## config.mk

```make
export PLATFORM = asap7
export DESIGN_NAME = pong_input_conditioner
export DESIGN_NICKNAME = d
export VERILOG_FILES = /design/src/rtl/pong_input_conditioner.sv
export SDC_FILE = /design/constraint.sdc
export NUM_CORES = 1
export LEC_CHECK = 0
export BUFFER_PORTS_ARGS = -buffer_cell BUFx2_ASAP7_75t_R
export CAP_MARGIN = 20
export CORE_ASPECT_RATIO = 1.2
export CORE_MARGIN = 1.2
export CORE_UTILIZATION = 60
export CORNER = TC
export DETAILED_ROUTE_END_ITERATION = 12
export GPL_TIMING_DRIVEN = 0
export PLACE_DENSITY = 0.76
export SYNTH_ARGS = -nofsm -noshare
export SYNTH_HDL_FRONTEND = slang
export SYNTH_SLANG_ARGS = --single-unit
```

## constraint.sdc

```tcl
# times in ps, capacitances in fF
create_clock -name Clock -period 1186 [get_ports Clock]
set_input_delay 118.6 -clock Clock [delete_from_list [all_inputs] [get_ports Clock]]
set_output_delay 118.6 -clock Clock [all_outputs]
set_load 0.5 [all_outputs]
```

## src/rtl/pong_input_conditioner.sv

```systemverilog
// pong_input_conditioner
//   Conditions the five raw push-buttons for the Pong bar/ball engine.
//   Each button is synchronised, debounced and edge-detected. Bar buttons
//   also auto-repeat while held. Events are merged into an action word, and
//   each word is framed by the bandera strobe.
// Ports
//   Clock      in   25 MHz system clock
//   Reset      in   asynchronous, active-high reset
//   iBtn       in   [4:0] raw buttons, active-high
//                   [0]=start/pause [1]=bar1 left [2]=bar1 right
//                   [3]=bar0 right  [4]=bar0 left
//   mAccion    out  [4:0] action word; non-zero only inside a frame
//   bandera    out  move strobe; the engine samples mAccion on its rising edge
//   oBtnLevel  out  [4:0] debounced button levels
module pong_input_conditioner #(
  parameter int unsigned DEBOUNCE_CYCLES = 250000,
  parameter int unsigned REPEAT_DELAY    = 5000000,
  parameter int unsigned REPEAT_RATE     = 2500000,
  parameter int unsigned STROBE_CYCLES   = 4
) (
  input  logic       Clock,
  input  logic       Reset,
  input  logic [4:0] iBtn,
  output logic [4:0] mAccion,
  output logic       bandera,
  output logic [4:0] oBtnLevel
);

  typedef enum logic [1:0] {IDLE, SETUP, PULSE, HOLD} state_t;

  state_t      state, state_n;
  logic [4:0]  sync1, sync2, level_d;
  logic [31:0] dcnt [5];
  logic [31:0] rcnt [4:1];
  logic [4:1]  repeating;
  logic [4:0]  press, rfire, ev, pending, pending_n, cand, resolved;
  logic [4:0]  acc_n;
  logic        band_n;
  logic [31:0] scnt, scnt_n;

  // Synchroniser, debounce and previous-level register
  always_ff @(posedge Clock or posedge Reset) begin
    if (Reset) begin
      sync1     <= '0;
      sync2     <= '0;
      oBtnLevel <= '0;
      level_d   <= '0;
      for (int unsigned i = 0; i < 5; i++) dcnt[i] <= '0;
    end else begin
      sync1   <= iBtn;
      sync2   <= sync1;
      level_d <= oBtnLevel;
      for (int unsigned i = 0; i < 5; i++) begin
        if (sync2[i] == oBtnLevel[i]) begin
          dcnt[i] <= '0;
        end else if (dcnt[i] >= 32'(DEBOUNCE_CYCLES - 1)) begin
          oBtnLevel[i] <= sync2[i];
          dcnt[i]      <= '0;
        end else if (dcnt[i] != '1) begin
          dcnt[i] <= dcnt[i] + 32'd1;
        end
      end
    end
  end

  // Events: press on debounced rise; repeats on bar bits while held.
  // rcnt holds the number of cycles since the last event on that bit.
  always_comb begin
    press = oBtnLevel & ~level_d;
    rfire = '0;
    for (int unsigned i = 1; i < 5; i++) begin
      rfire[i] = oBtnLevel[i] && !press[i] &&
                 (repeating[i] ? (rcnt[i] == 32'(REPEAT_RATE))
                               : (rcnt[i] == 32'(REPEAT_DELAY)));
    end
    ev = press | rfire;
  end

  always_ff @(posedge Clock or posedge Reset) begin
    if (Reset) begin
      repeating <= '0;
      for (int unsigned i = 1; i < 5; i++) rcnt[i] <= '0;
    end else begin
      for (int unsigned i = 1; i < 5; i++) begin
        if (!oBtnLevel[i]) begin
          rcnt[i]      <= '0;
          repeating[i] <= 1'b0;
        end else if (press[i]) begin
          rcnt[i]      <= 32'd1;
          repeating[i] <= 1'b0;
        end else if (rfire[i]) begin
          rcnt[i]      <= 32'd1;
          repeating[i] <= 1'b1;
        end else if (rcnt[i] != '1) begin
          rcnt[i] <= rcnt[i] + 32'd1;
        end
      end
    end
  end

  // Conflicting directions of one player cancel each other
  always_comb begin
    cand     = pending | ev;
    resolved = cand;
    if (cand[1] && cand[2]) resolved[2:1] = '0;
    if (cand[3] && cand[4]) resolved[4:3] = '0;
  end

  always_comb begin
    state_n   = state;
    scnt_n    = scnt;
    acc_n     = mAccion;
    band_n    = 1'b0;
    pending_n = pending | ev;
    case (state)
      IDLE: begin
        // Everything visible here is either issued or cancelled
        pending_n = '0;
        acc_n     = '0;
        if (resolved != '0) begin
          acc_n   = resolved;
          state_n = SETUP;
        end
      end
      SETUP: begin
        state_n = PULSE;
        scnt_n  = '0;
        band_n  = 1'b1;
      end
      PULSE: begin
        if (scnt >= 32'(STROBE_CYCLES - 1)) begin
          state_n = HOLD;
        end else begin
          scnt_n = scnt + 32'd1;
          band_n = 1'b1;
        end
      end
      HOLD: begin
        state_n = IDLE;
        acc_n   = '0;
      end
      default: state_n = IDLE;
    endcase
  end

  always_ff @(posedge Clock or posedge Reset) begin
    if (Reset) begin
      state   <= IDLE;
      scnt    <= '0;
      mAccion <= '0;
      bandera <= 1'b0;
      pending <= '0;
    end else begin
      state   <= state_n;
      scnt    <= scnt_n;
      mAccion <= acc_n;
      bandera <= band_n;
      pending <= pending_n;
    end
  end

endmodule

```

==> impl_metrics.csv, run 1 <==
group,metric,value,unit
worst_setup_path,cp-end-kind,"flip-flop",
timing,worst_pin_slew,107,ps
worst_setup_path,path_max_fanout,6,
detailed_routing,totalWireLength,3750,µm
timing,setup_tns,0,ps
clock_network,hold_buffers,0,
layout,layout_common_cells,"DFFASRHQNx1, TIEHIx1, AND3x1, INVx1, NAND2x1",
layout,stdcell_area,249,µm²
yosys,yosysTopAreaCell,"DFFASRHQNx1",
pwr,p_sw_share,27.5,%
worst_setup_path,crit_path_start_kind,"flip-flop",
yosys,synth_comb_area_leader,"simple AND/OR/NAND/NOR gates",
worst_setup_path,critPathRequiredTime,1263,ps
detailed_routing,drcViolationCount,0,
worst_setup_path,cp.arrival,504,ps
floorplan,ios,18,
worst_setup_path,crit_chain,"OR5x1 -> OR5x1 -> OR4x1 -> OR3x1 -> OR3x1 -> XOR2x2 -> AND2x2",
yosys,ys_seq_elements,287,
timing,finClkSkew,8.20,ps
yosys,synth_cells,1415,
floorplan,coreArea,356,µm²
grt,grt_max_degree,58,
grt,gr-total-overflow,0,
placement,dp_cells,1876,
timing,post-route-period-util,35.9,%
yosys,synth_area,219,µm²
yosys,async_reset_ff_share,100,%
timing,period_needed,426,ps
timing,rsz0062_at_grt,"false",
worst_setup_path,worstSetupPathType,"flip-flop to flip-flop",
clock_network,cts.htree.levels,2,
yosys,yosys-top-cells-area,"DFFASRHQNx1, AND3x1, OAI21x1, NAND2x1, OR3x1",
grt,grt_pass1_vias,13600,
layout,fin_cells,1940,
grt,grtUsageTotal,9.88,%
outcome,outcome,"complete, no violations",
yosys,synth.yosys.seq_area_share,49.7,%
yosys,synth_compound_area_share,13.2,%
detailed_routing,m3_length,2080,µm
pwr,switching_power,119,µW
yosys,synthXorXnorAreaFrac,3.39,%
layout,final_nets,1768,
yosys,synth.top_cell.area_share,49.7,%
floorplan,dieArea,462,µm²
placement,port_buffers,17,
grt,grt_pass1_wl,6260,µm
yosys,syn_avg_cell_area,0.155,µm²
yosys,synthFlopType,"DFFASRHQNx1",
clock_network,cts.clk_slew.worst_paths,17,ps
clock_network,postCtsResizedCells,0,
pwr,power_density,1740,mW/mm²
timing,finalSetupViolCount,0,
timing,finalHoldViolCount,0,
pwr,p_leak,182,nW
detailed_routing,detail_route.vias_per_cell,7.57,
layout,area_growth_syn_to_layout,13.8,%
yosys,synth_cell_types,50,
timing,relSlewSlack,66.6,%
placement,hpwl,2680,µm
detailed_routing,wl_per_cell,1.93,µm
timing,maxSlewViolCount,0,
timing,clock.fmax,2.35,GHz
yosys,yosysWarnings,1,
pwr,p_comb_share,4.7,%
clock_network,cts_buffers,35,
hold_path,hold_path_class,"primary input to flip-flop",
clock_network,numClockSinks,287,
detailed_routing,first_pass_iters,4,
detailed_routing,ant_nets,0,
clock_network,postCtsSetupBuffers,0,
pwr,irDropWorstVdd,734,µV
detailed_routing,m2_length,1300,µm
layout,drive_gt1_share,22.8,%
pwr,power.internal,314,µW
detailed_routing,first_iter_violations,418,
placement,place_congestion,0.564,
floorplan,die_h,23.3,µm
flow_run,max-cap-violations,0,
clock_network,cts_root_buf,"BUFx4",
placement,dpl-instance-area,239,µm²
yosys,synth-simple-area-share,29.2,%
clock_network,cts_tree,"done",
floorplan,start_util,61.5,%
pwr,pwr-share-clk,57.8,%
detailed_routing,vias,14700,
floorplan,die_w,19.8,µm
worst_setup_path,slowest_stage,"DFFASRHQNx1",
layout,n_antenna_cell,0,
pwr,seqPwrFrac,37.5,%
floorplan,rows,76,
detailed_routing,wl_m4,299,µm
yosys,yosys.area_share.adder,0,%
worst_setup_path,max_stage_delay,82,ps
clock_network,worstSkewPairLatency,96,ps
clock_network,clockBufferDepth,3,
-- metal layers --
metal,vias to the layer above,GRT usage (%),share of wire [%]
M1,5500,-,-
M7,-,0,0
M6,0,0,0
M5,0,1.73,1.8
M3,744,22.3,55
M4,72,1.70,8.0
M2,8368,22.3,35
-- layout make-up --
class,count,area [µm²]
Buffer,61,5.29
Clock buffer,59,9.26
Clock inverter,5,0.365
Fill cell,1832,107
Inverter,103,4.55
Multi-Input combinational cell,963,100
Sequential cell,287,109
Tap cell,152,4.43
Tie cell,287,12.6
Timing Repair Buffer,23,3.63
-- synth_stat cells (5+ instances only) --
| master | instances |
|---|---|
| AND2x2 | 50 |
| AND3x1 | 126 |
| AND4x1 | 47 |
| AND5x1 | 23 |
| AO21x1 | 41 |
| AO21x2 | 5 |
| AOI211x1 | 7 |
| AOI21x1 | 23 |
| BUFx2 | 45 |
| BUFx3 | 7 |
| BUFx6f | 7 |
| DFFASRHQNx1 | 287 |
| INVx1 | 103 |
| NAND2x1 | 92 |
| NOR2x1 | 49 |
| OA211x2 | 38 |
| OA21x2 | 31 |
| OA31x2 | 6 |
| OAI21x1 | 78 |
| OR2x2 | 65 |
| OR3x1 | 90 |
| OR4x1 | 65 |
| OR5x1 | 48 |
| XNOR2x2 | 14 |
| XOR2x2 | 30 |
-- registers in the layout (all words and copies together), names as in the netlist --
name	flops
oBtnLevel	5
pending	5
level_d	5
dcnt	90
state	2
rcnt	128
bandera	1
scnt	32
sync2	5
sync1	5
mAccion	5
repeating	4
-- cell families after synthesis --
logic type	Yosys count
simple gates	672
flops	287
compound gates	245
buf+inv	164
xor+xnor	46
other cells	1
-- path summary, 6_finish.rpt --
| check | start | to | slack, ps | cells after the start |
|---|---|---|---|---|
| min reg2reg | sync1[4] | sync2[4] | 44 | 1 |
| max reg2reg | dcnt[128] | dcnt[144] | 760 | 7 |
| min | iBtn[0] | sync1[0] | 23 | 1 |
| max in group asynchronous | Reset | level_d[3] | 951 | 6 |
| max | dcnt[128] | dcnt[144] | 760 | 7 |
| min in group asynchronous | Reset | sync1[4] | 40 | 2 |
-- power groups by stage --
stage	Clock (mW)	Sequential, mW	Combinational (mW)
floorplan	0	0.166	0.0158
global placement	0	0.167	0.0174
detailed placement	0	0.167	0.0202
CTS	0.253	0.163	0.0203
global route	0.263	0.163	0.0220
finish	0.250	0.163	0.0205
-- metrics by stage --
stage,setup slack [ps],power [mW],util (%),hold WS (ps)
after global placement,55.8,0.184,66.6,46.8
after global routing,751,0.447,70.0,13.9
after floorplan,273,0.182,-,46.6
after CTS,761,0.436,70.0,17.0
final,760,0.434,70.0,22.8
after detailed placement,765,0.187,67.3,47.6
-- worst max-delay path, delay by kind of cell, from the launching register on --
kind | cells | cell delay (ps)
AND/OR/NAND/NOR | 6 | 285
flip-flops | 1 | 82
XOR/XNOR | 1 | 38
Power figures use the tool's default switching activity.
==> run 2: changes to the inputs <==
--- a/config.mk
+++ b/config.mk
@@ -5,6 +5,7 @@
 export SDC_FILE = /design/constraint.sdc
 export NUM_CORES = 1
 export LEC_CHECK = 0
+export ABC_AREA = 1
 export BUFFER_PORTS_ARGS = -buffer_cell BUFx2_ASAP7_75t_R
 export CAP_MARGIN = 20
 export CORE_ASPECT_RATIO = 1.2
==> constraint.sdc (replaced) <==
# times in ps, capacitances in fF
create_clock -name Clock -period 415 [get_ports Clock]
set_input_delay 41.5 -clock Clock [delete_from_list [all_inputs] [get_ports Clock]]
set_output_delay 41.5 -clock Clock [all_outputs]
set_load 0.5 [all_outputs]
==> run 2 against run 1 <==
The run now ends with negative hold slack unresolved. Register-to-register slack worse by 720 ps. Count of clock-buffer cells in the layout is 34 lower. Cell area is 6.3% higher. Wire length is 3.7% lower. Critical path type unchanged. Global-route usage is 1.1 points lower. Fmax is 13% higher. Worst hold slack worse by 25 ps. Final cell count is 12% higher. Power grew to 2.6 times the previous value.
==> impl_metrics.csv, run 2 <==
group,metric,value,unit
layout,area_growth_syn_to_layout,11.7,%
timing,rsz0062_at_grt,"false",
grt,grt_max_degree,93,
floorplan,die_h,24.2,µm
clock_network,clockBufferDepth,3,
grt,grt_pass1_wl,6180,µm
yosys,syn_avg_cell_area,0.142,µm²
detailed_routing,first_pass_iters,4,
yosys,synth_compound_area_share,12.2,%
timing,timing.hold.ws,-1.83,ps
worst_setup_path,worstSetupPathType,"flip-flop to flip-flop",
worst_setup_path,path_delay_family,"buffers and inverters",
timing,finalSetupViolCount,0,
placement,hpwl,2640,µm
yosys,synth_comb_area_leader,"simple AND/OR/NAND/NOR gates",
worst_setup_path,critPathRequiredTime,477,ps
grt,grtUsageTotal,8.79,%
timing,setup_tns,0,ps
floorplan,coreArea,391,µm²
clock_network,hold_buffers,17,
outcome,outcome,"complete, but fails checks",
yosys,async_reset_ff_share,100,%
layout,drive_gt1_share,16.8,%
hold_path,hold_path_class,"primary input to async pin",
floorplan,ios,18,
layout,largest_reg_flops,128,
grt,gr-total-overflow,0,
yosys,yosysWarnings,1,
clock_network,cts_root_buf,"BUFx8",
timing,worst_pin_slew,183,ps
placement,port_buffers,17,
yosys,synthFlopType,"DFFASRHQNx1",
yosys,synth_area,237,µm²
floorplan,die_w,20.5,µm
detailed_routing,wl_per_cell,1.66,µm
clock_network,cts.htree.levels,1,
layout,fillCellCount,2052,
layout,seq_area,109,µm²
yosys,synth.top_cell.area_share,45.9,%
worst_setup_path,path_max_fanout,10,
floorplan,start_util,60.6,%
pwr,power_density,4200,mW/mm²
detailed_routing,detail_route.vias_per_cell,6.69,
clock_network,cts.clk_slew.worst_paths,27,ps
yosys,synthMostInstantiatedCell,"DFFASRHQNx1",
detailed_routing,totalWireLength,3610,µm
layout,n_antenna_cell,0,
floorplan,dieArea,496,µm²
pwr,p_leak,195,nW
yosys,synth_cells,1665,
detailed_routing,ant_nets,0,
worst_setup_path,crit_buf_inv,3,
clock_network,numClockSinks,287,
clock_network,cts_buffers,17,
worst_setup_path,crit_chain,"AND2x2 -> NAND3x1 -> NOR2x1 -> NAND2x1 -> OA21x2 -> BUFx2 -> INVx1 -> BUFx2 -> OAI21x1",
worst_setup_path,slowest_stage,"DFFASRHQNx1",
yosys,synth.yosys.seq_area_share,45.9,%
clock_network,postCtsResizedCells,0,
layout,final_nets,2014,
yosys,ys_seq_elements,287,
yosys,synth-simple-area-share,28.5,%
yosys,synthXorXnorAreaFrac,6.97,%
detailed_routing,drcViolationCount,0,
timing,relSlewSlack,42.9,%
clock_network,worstSkewPairLatency,89,ps
layout,multi_input_area,113,µm²
timing,post-route-period-util,91.1,%
layout,layout_common_cells,"DFFASRHQNx1, TIEHIx1, INVx1, NAND2x1, NOR2x1",
yosys,yosys-top-cells-area,"DFFASRHQNx1, NAND2x1, NOR2x1, XOR2x2, OAI21x1",
worst_setup_path,cpMostUsedCell,"BUFx2",
clock_network,postCtsSetupBuffers,0,
timing,clock.fmax,2.65,GHz
flow_run,max-cap-violations,0,
worst_setup_path,max_stage_delay,88,ps
clock_network,cts_tree,"done",
yosys,synth_cell_types,39,
pwr,irDropWorstVdd,2340,µV
timing,finalHoldViolCount,5,
worst_setup_path,cp.arrival,440,ps
floorplan,rows,80,
layout,regMostFlops,"rcnt",
worst_setup_path,crit_path_start_kind,"flip-flop",
layout,largestRegisters,"rcnt: 128 flops, dcnt: 90 flops, scnt: 32 flops",
yosys,synth_common_cells,"DFFASRHQNx1, INVx1, NAND2x1",
detailed_routing,vias,14600,
yosys,yosysTopAreaCell,"DFFASRHQNx1",
placement,place_congestion,0.567,
timing,period_needed,378,ps
timing,finClkSkew,11.7,ps
outcome,violations,"negative hold slack",
yosys,yosys.area_share.adder,0,%
grt,grt_pass1_vias,13800,
detailed_routing,first_iter_violations,328,
worst_setup_path,cp-end-kind,"flip-flop",
timing,maxSlewViolCount,0,
-- run 2: changes by cell type after synthesis, moves of 21 or more --
| cell | previous run | this run |
|---|---|---|
| NOR2x1 | 49 | 177 |
| INVx1 | 103 | 256 |
| OR5x1 | 48 | 1 |
| BUFx2 | 45 | 21 |
| OA211x2 | 38 | 1 |
| OR2x2 | 65 | 8 |
| NAND2x1 | 92 | 202 |
| OAI21x1 | 78 | 125 |
| OR3x1 | 90 | 37 |
| XOR2x2 | 30 | 92 |
| AND4x1 | 47 | 24 |
| OR4x1 | 65 | 17 |
| NAND3x1 | 2 | 23 |
-- run 2: metal layers --
metal / track usage (%) / wire, µm / share of wire [%] / up-vias
M6: 0 / 0 / 0 / 0
M4: 1.14 / 228 / 6.3 / 37
M3: 20.1 / 1980 / 55 / 520
M7: 0 / 0 / 0 / -
M5: 1.28 / 50 / 1.4 / 0
M2: 20.1 / 1350 / 37 / 8314
M1: - / - / - / 5691
-- run 2: area by class of cell --
type                    instances  share of cell area, %
inverters                     260                   4.36
multi-input cells            1079                   42.7
well taps                     160                   1.76
tie cells                     287                   4.74
plain buffers                  38                   1.34
repair buffers                 37                   1.43
clock inverters                 3                  0.226
clock buffers                  25                   2.28
flip-flops and latches        287                   41.1
-- run 2: per-stage QoR --
stage | power (mW) | cell area [µm²] | utilization [%] | instances | worst slack, ps
final | 1.11 | 265 | 67.7 | 2176 | 37.0
after global routing | 1.14 | 265 | 67.7 | 2176 | 19.7
after CTS | 1.12 | 265 | 67.7 | 2176 | 35.8
after detailed placement | 0.527 | 257 | 65.7 | 2131 | 37.5
after global placement | 0.523 | 255 | 65.3 | 2128 | 4.39
after floorplan | 0.517 | 249 | - | 1951 | 69.6
-- run 2: kinds of logic (layout without fill, tap and decap cells) --
family | count (synthesis) | after routing
AO/OA/AOI/OAI | 261 | 261
AND/OR/NAND/NOR | 715 | 715
other | 1 | 287
XOR/XNOR | 103 | 103
flip-flops | 287 | 287
buffers and inverters | 298 | 363
-- run 2: worst register-to-register path, delay by kind of cell (launching register included) --
kind / cells / stage delay, ps
compound gates: 2 / 48
buf+inv: 3 / 131
flops: 1 / 88
simple gates: 4 / 89
-- run 2: worst paths after layout --
path / startpoint / end / slack (ps) / cells after the start
worst max-delay path: rcnt[119] / rcnt[113] / 37 / 9
min in group Clock: iBtn[2] / sync1[2] / 6 / 4
worst min-delay path: Reset / rcnt[90] / -2 / 4
worst min register to register: sync1[3] / sync2[3] / 46 / 1
max in group asynchronous: Reset / rcnt[63] / 241 / 6
worst max register to register: rcnt[119] / rcnt[113] / 37 / 9
-- run 2: power by group --
group | total (mW) | switching [mW] | internal, mW
registers | 0.460 | 0.00370 | 0.456
logic | 0.0584 | 0.0451 | 0.0132
clock network | 0.592 | 0.285 | 0.307
